### src/rtl/branch_predictor_gshare.sv
// Gshare branch predictor: direct-mapped BTB plus 2-bit counter PHT indexed by PC xor GHR.
// Tables are cleared by a one-entry-per-cycle INIT sweep; lookups are registered one cycle.
module branch_predictor_gshare #(
  parameter int ADDR_WIDTH = 26,
  parameter int INDEX_BITS = 6,
  parameter int GHR_BITS   = 6
) (
  input  logic                  clk,
  input  logic                  rst_n,
  input  logic [ADDR_WIDTH-1:0] i_lookup_pc,
  output logic                  o_valid,
  output logic                  o_prediction,
  output logic [ADDR_WIDTH-1:0] o_target,
  input  logic                  i_update_en,
  input  logic [ADDR_WIDTH-1:0] i_update_pc,
  input  logic                  i_update_taken,
  input  logic [ADDR_WIDTH-1:0] i_update_target,
  output logic                  o_init_done
);
  localparam int TAG_BITS = ADDR_WIDTH - 2 - INDEX_BITS;
  localparam int ENTRIES  = 1 << INDEX_BITS;

  typedef enum logic {ST_INIT, ST_RUN} state_t;

  state_t                  state_q, state_d;
  logic [INDEX_BITS-1:0]   init_cnt_q, init_cnt_d;
  logic [GHR_BITS-1:0]     ghr_q, ghr_d;
  logic                    valid_q, valid_d;
  logic                    pred_q, pred_d;
  logic [ADDR_WIDTH-1:0]   target_q, target_d;
  logic                    init_done_q, init_done_d;

  logic                    btb_valid  [ENTRIES];
  logic [TAG_BITS-1:0]     btb_tag    [ENTRIES];
  logic [ADDR_WIDTH-1:0]   btb_target [ENTRIES];
  logic [1:0]              pht        [ENTRIES];

  logic [INDEX_BITS-1:0]   lk_idx, lk_pht_idx, up_idx, up_pht_idx;
  logic [TAG_BITS-1:0]     lk_tag, up_tag;
  logic                    run, upd_en;
  logic                    unused_pc_bits;

  function automatic logic [1:0] pht_next(input logic [1:0] cnt, input logic taken);
    if (taken) return (cnt == 2'b11) ? cnt : cnt + 2'b01;
    else       return (cnt == 2'b00) ? cnt : cnt - 2'b01;
  endfunction

  assign lk_idx         = i_lookup_pc[INDEX_BITS+1:2];
  assign lk_tag         = i_lookup_pc[ADDR_WIDTH-1:INDEX_BITS+2];
  assign lk_pht_idx     = lk_idx ^ INDEX_BITS'(ghr_q);
  assign up_idx         = i_update_pc[INDEX_BITS+1:2];
  assign up_tag         = i_update_pc[ADDR_WIDTH-1:INDEX_BITS+2];
  assign up_pht_idx     = up_idx ^ INDEX_BITS'(ghr_q);
  assign run            = (state_q == ST_RUN);
  assign upd_en         = rst_n & run & i_update_en;
  assign unused_pc_bits = ^{i_lookup_pc[1:0], i_update_pc[1:0]};

  always_comb begin
    state_d    = state_q;
    init_cnt_d = init_cnt_q;
    ghr_d      = ghr_q;
    case (state_q)
      ST_INIT: begin
        init_cnt_d = init_cnt_q + 1'b1;
        if (init_cnt_q == '1) state_d = ST_RUN;
      end
      default: begin
        if (i_update_en) ghr_d = {ghr_q[GHR_BITS-2:0], i_update_taken};
      end
    endcase
    // Lookup reads pre-update table contents; no same-cycle bypass.
    valid_d     = run & btb_valid[lk_idx] & (btb_tag[lk_idx] == lk_tag);
    pred_d      = valid_d & pht[lk_pht_idx][1];
    target_d    = run ? btb_target[lk_idx] : '0;
    init_done_d = (state_d == ST_RUN);
  end

  always_ff @(posedge clk) begin
    if (!rst_n) begin
      state_q     <= ST_INIT;
      init_cnt_q  <= '0;
      ghr_q       <= '0;
      valid_q     <= 1'b0;
      pred_q      <= 1'b0;
      target_q    <= '0;
      init_done_q <= 1'b0;
    end else begin
      state_q     <= state_d;
      init_cnt_q  <= init_cnt_d;
      ghr_q       <= ghr_d;
      valid_q     <= valid_d;
      pred_q      <= pred_d;
      target_q    <= target_d;
      init_done_q <= init_done_d;
    end
  end

  always_ff @(posedge clk) begin
    if (state_q == ST_INIT) begin
      btb_valid[init_cnt_q] <= 1'b0;
      pht[init_cnt_q]       <= 2'b01;
    end else if (upd_en) begin
      pht[up_pht_idx] <= pht_next(pht[up_pht_idx], i_update_taken);
      if (i_update_taken) begin
        btb_valid[up_idx]  <= 1'b1;
        btb_tag[up_idx]    <= up_tag;
        btb_target[up_idx] <= i_update_target;
      end
    end
  end

  assign o_valid      = valid_q;
  assign o_prediction = pred_q;
  assign o_target     = target_q;
  assign o_init_done  = init_done_q;
endmodule

### config.mk
export PLATFORM = asap7
export DESIGN_NAME = branch_predictor_gshare
export DESIGN_NICKNAME = d
export VERILOG_FILES = /design/src/rtl/branch_predictor_gshare.sv
export SDC_FILE = /design/constraint.sdc
export NUM_CORES = 2
export LEC_CHECK = 0
export ABC_AREA = 1
export BUFFER_PORTS_ARGS = -buffer_cell BUFx2_ASAP7_75t_R
export CORE_UTILIZATION = 55
export CORNER = TC
export DETAILED_ROUTE_END_ITERATION = 10
export GPL_ROUTABILITY_DRIVEN = 0
export GPL_TIMING_DRIVEN = 0
export PLACE_DENSITY = 0.81
export SETUP_SLACK_MARGIN = 50.0
export SLEW_MARGIN = 5
export SYNTH_ARGS = -nofsm -noshare
export SYNTH_HDL_FRONTEND = slang
export SYNTH_SLANG_ARGS = --single-unit
### constraint.sdc
# times in ps, capacitances in fF
create_clock -name clk -period 560 [get_ports clk]
set_input_delay 84 -clock clk [delete_from_list [all_inputs] [get_ports clk]]
set_output_delay 84 -clock clk [all_outputs]
set_load 1 [all_outputs]
### Word level (Yosys, flattened, before mapping)

Memory sizes are Yosys's and may differ from the RTL's. A register that Yosys moved wholly into a read port is not among the register bits.
Index checks and enable logic that the tools add are counted.

| cells by class | value |
|---|---|
| reductions and logical operators | 6 |
| multiply operators | 0 |
| shifts and indexed selects | 0 |
| $add $sub $neg | 3 |
| div/mod/pow operators | 0 |
| eq/ne operators | 3 |
| magnitude comparators | 0 |
| muxes and demuxes | 21 |
| bitwise logic cells | 7 |

Operator list:

| operator | number |
|---|---|
| $eq 18x18->1 | 1 |
| $mux 1 | 13 |
| $mux 2 | 6 |
| $mux 6 | 2 |
| $xor 6x6->6 | 2 |
| $add 6x1->6 const B | 1 |
| $eq 6x6->1 const B | 1 |
| $and 1x1->1 | 5 |
| $reduce_and 2->1 | 2 |
| $add 2x1->2 const B | 1 |
| $eq 2x2->1 const B | 1 |
| $logic_not 2->1 | 1 |
| $reduce_or 2->1 | 1 |
| $sub 2x1->2 const B | 1 |
| $logic_not 1->1 | 1 |
| $reduce_or 1->1 | 1 |

| word-level totals | value |
|---|---|
| input port bits | 82 |
| memories | 4 |
| register bits after elaboration | 15 |
| bits in writable memories | 3008 |
| word-level logic and storage cells | 49 |
| ROM bits | 0 |
| latch bits | 0 |

Memories:

| memory | depth | width | rd ports | clocked after memory_dff | wr ports | RTL line | source |
|---|---|---|---|---|---|---|---|
| btb_target | 64 | 26 | 1 | 1 | 1 | 35 | `logic [ADDR_WIDTH-1:0] btb_target [ENTRIES];` |
| btb_tag | 64 | 18 | 1 | 0 | 1 | 34 | `logic [TAG_BITS-1:0] btb_tag [ENTRIES];` |
| pht | 64 | 2 | 2 | 0 | 1 | 36 | `logic [1:0] pht [ENTRIES];` |
| btb_valid | 64 | 1 | 1 | 0 | 1 | 33 | `logic btb_valid [ENTRIES];` |

### Depth between registers and ports, before layout

An unclocked memory read counts as a cell.

| logic depth | value |
|---|---|
| depth in word-level cells | 8 |
| depth in mapped cells | 18 |
| gate-level depth less buffers | 15 |

### Least setup slack after synthesis

OpenSTA, ideal clock, no wires.

| timing path | value |
|---|---|
| path kind | input -> register |
| start | input i_lookup_pc[3] |
| end | register target_q[21] (netlist: o_target[21]), read port of btb_target |
| library setup time | 21.6 ps |
| stages on the path | 12 |
| buffers on the path | 6 |
| path slack | 136.1 ps |
| data arrival time | 402.3 ps |
| cells stage by stage | BUFx2 > INVx1 > BUFx2 > BUFx2 > BUFx2 > BUFx2 > BUFx2 > AO21x1 > OAI21x1 > OA211x2 > OR3x1 > AOI21x1 |

RTL lines:

| item | RTL line | source |
|---|---|---|
| start: declaration | 10 | `input logic [ADDR_WIDTH-1:0] i_lookup_pc,` |
| end: declaration | 30 | `logic [ADDR_WIDTH-1:0] target_q, target_d;` |

==> flow_metrics.py <==
metrics = {
    "drt": {
        "dr_wl_m3_um": 43500,
        "drt-m2-wl_um": 23000,
        "drtIter0Drc": 7793,
        "firstDrtPassIters": 8,
        "wl_um": 116000,
        "wl_m4_um": 29400,
        "via_per_inst": 10.7,
        "route.detailed.drc": 0,
        "post_drt_wl_per_cell_um": 5.91,
        "via_count": 209000,
        "drtAntennaViolNets": 0,
    },
    "power": {
        "powerDensity_nw_per_um2": 6130,
        "cellLeakagePower_nw": 2220,
        "irDropWorstVdd_mv": 3.64,
    },
    "finish": {
        "layout-drive-gt1-share_pct": 20.8,
        "synthToLayoutAreaGrowth_pct": 5.54,
        "layout_common_cells": "3,805 x AO21x1, 3,049 x DFFHQNx1, 2,506 x NOR2x1, 2,018 x INVx1, 1,640 x BUFx2",
        "final_util_pct": 58.2,
        "instances_no_fill": 19500,
        "antenna_cells": 0,
        "num-nets-final": 18800,
        "final_common_cell": "AO21x1",
        "fin_area_um2": 2320,
    },
    "cts": {
        "clk_pin_slew_ps": 21,
        "cts.sinks": 3049,
        "cts-htree-levels": 4,
        "clockBufferDepth": 4,
        "cts-root-buf": "BUFx16f",
        "cts_made_buffers": 165,
        "clk_latency_ps": 147,
        "cts_tree": "built",
    },
    "yosys": {
        "synthesis.area_um2": 2200,
        "synth_area_leaders": "DFFHQNx1 40%, AO21x1 15%, NOR2x1 10%",
        "netlist_instances": 18400,
        "avgSynthCellArea_um2": 0.120,
        "synth-compound-area-share_pct": 30.5,
        "synthAdderAreaFrac_pct": 0,
        "ys_ff_latch": 3049,
        "synth_top_area_share_pct": 40.4,
        "yosysSeqAreaShare_pct": 40.4,
        "synth_fp_nets": 18500,
        "synthFlopType": "DFFHQNx1",
        "synth_xor_area_share_pct": 0.0874,
        "synth_warnings": 1,
        "async_reset_ff_share_pct": 0,
        "synth.largest_area_cell": "DFFHQNx1",
        "synth-simple-area-share_pct": 19.4,
        "ys_types": 39,
        "synth_comb_area_leader": "compound AO/OA/AOI/OAI gates",
    },
    "floorplan": {
        "die_area_um2": 4260,
        "coreArea_um2": 4000,
        "row_count": 234,
        "num_io_pins": 111,
        "dieHeight_um": 65.3,
        "start_util_pct": 55.1,
        "die_w_um": 65.3,
    },
    "critical_path": {
        "cp.required_ps": 674,
        "rrSetupSlack_ps": 33,
        "cp-start-kind": "primary input",
        "critPathArrivalTime_ps": 682,
        "critical_path.cell_chain": "BUFx2, BUFx2, BUFx2, BUFx3, BUFx2, BUFx3, NOR2x1, AO21x1, AO21x1, OAI21x1, AO32x1, AOI221x1",
        "cpMostUsedCell": "BUFx2",
        "cpPeakStageDelay_ps": 74,
        "cp_slowest_cell": "BUFx2",
        "crit_fanout": 10,
        "cp-end-kind": "flip-flop",
        "worstSetupPathType": "primary input to flip-flop",
    },
    "sta": {
        "fin_crit_sh_pct": 102,
        "max_slew_margin_pct": 38.0,
        "setup_viol": 2,
        "fmax_mhz": 1760,
        "timing.hold.ws_ps": 18.2,
        "worstMarginPinSlew_ps": 198,
        "hold_viol": 0,
        "rsz0062_at_grt": "true",
        "worst_slack_ps": -8.91,
        "fin_crit_ps": 569,
        "skew_ps": 21.9,
        "slew_viol_final": 0,
    },
    "placed_design": {
        "dp_slack_ps": -128,
        "dp_cells": 19200,
        "placed_area_um2": 2230,
        "port_buffers": 93,
        "dp_hpwl_um": 83800,
    },
    "status": {
        "status": "finished with violations",
        "violations": "setup timing",
    },
    "min_path": {
        "hold_class": "primary input to flip-flop",
    },
    "grt": {
        "globalRouteTotalUtil_pct": 30.7,
        "grt_max_degree": 27,
        "grt_pass1_wl_um": 142000,
        "grt_pass1_vias": 157000,
        "gr-total-overflow": 0,
    },
    "job": {
        "drv_cap": 0,
    },
}
[cell type report]
| class | instances | area, um2 |
|---|---|---|
| fill | 20200 | 1670 |
| multi-input combinational | 11700 | 1100 |
| sequential | 3049 | 889 |
| buffer | 1644 | 124 |
| inverter | 2029 | 89.0 |
| clock buffer | 246 | 85.9 |
| tap | 704 | 20.5 |
| timing repair buffer | 132 | 9.62 |
| clock inverter | 43 | 5.06 |
[flip-flops by register name, summed over array words and instances (netlist names), 6 cells and up]
register    cells
btb_target   1664
btb_tag      1152
pht           128
btb_valid      64
o_target       26
ghr_q           6
init_cnt_q      6
[synthesized netlist by cell type, types with 3 or more instances]
cell,instances
OAI21x1,638
BUFx4f,3
AOI221x1,10
NOR3x1,7
BUFx2,1540
AND3x1,582
AOI21x1,623
BUFx4,10
OR3x1,59
NAND3x1,39
AO221x1,25
AO22x1,3
BUFx3,58
OA21x2,1566
XNOR2x2,7
XOR2x2,5
INVx2,8
AND2x2,163
AND2x4,4
AOI211x1,66
OA211x2,72
DFFHQNx1,3049
NOR2x2,4
BUFx5,12
INVx1,2019
NOR2x1,2506
OR2x2,8
AO21x1,3805
AND4x1,8
NAND2x1,1462
AO31x2,6
BUFx6f,21
AO32x1,26
[kinds of logic (layout without fill, tap and decap cells)]
logic type | after synthesis | after routing
compound gates | 6843 | 6843
simple gates | 4845 | 4845
buf+inv | 3673 | 4094
xor+xnor | 12 | 12
flops | 3049 | 3049
[path summary, 6_finish.rpt]
kind / start / to / depth (start not counted)
max: i_lookup_pc[2] / o_target[2] / 12
min: i_update_target[8] / btb_target[31][8] / 4
max reg2reg: o_init_done / btb_tag[25][7] / 11
min reg2reg: btb_valid[18] / btb_valid[18] / 1
[report_power, final]
group          switching (mW)  leakage (nW)  internal [mW]
Clock                    2.54           142           3.45
Sequential             0.0112           658           6.46
Combinational            1.30          1420          0.487
[critical path: cells and delay by family]
family / cells / cell delay [ps]
AOI/OAI and AO/OA: 5 / 170
buffers and inverters: 6 / 320
and+or+nand+nor: 1 / 23
[per-stage QoR]
step | TNS, ps | total power [mW]
5_1_grt | 0 | 14.1
3_3_place_gp | -2525 | 8.30
6_report | -15.5 | 14.3
4_1_cts | 0 | 13.9
3_5_place_dp | -2514 | 8.31
2_1_floorplan | 0 | 7.72
[timing repair]
action	4_1_cts	5_1_grt
setup buffers	0	0
hold buffers	39	0
gates resized for setup	10	48
endpoints found under the hold margin	100	0
setup endpoints to repair	17	220
[per-layer routing]
layer	vias up	global-route usage, %	part of all wire [%]
M5	2721	22.2	13
M7	-	0.0374	0.17
M3	31700	51.3	38
M2	103000	50.3	20
M4	10800	29.5	25
M6	183	3.11	3.7
M1	60100	-	-
Power figures use the tool's default switching activity.
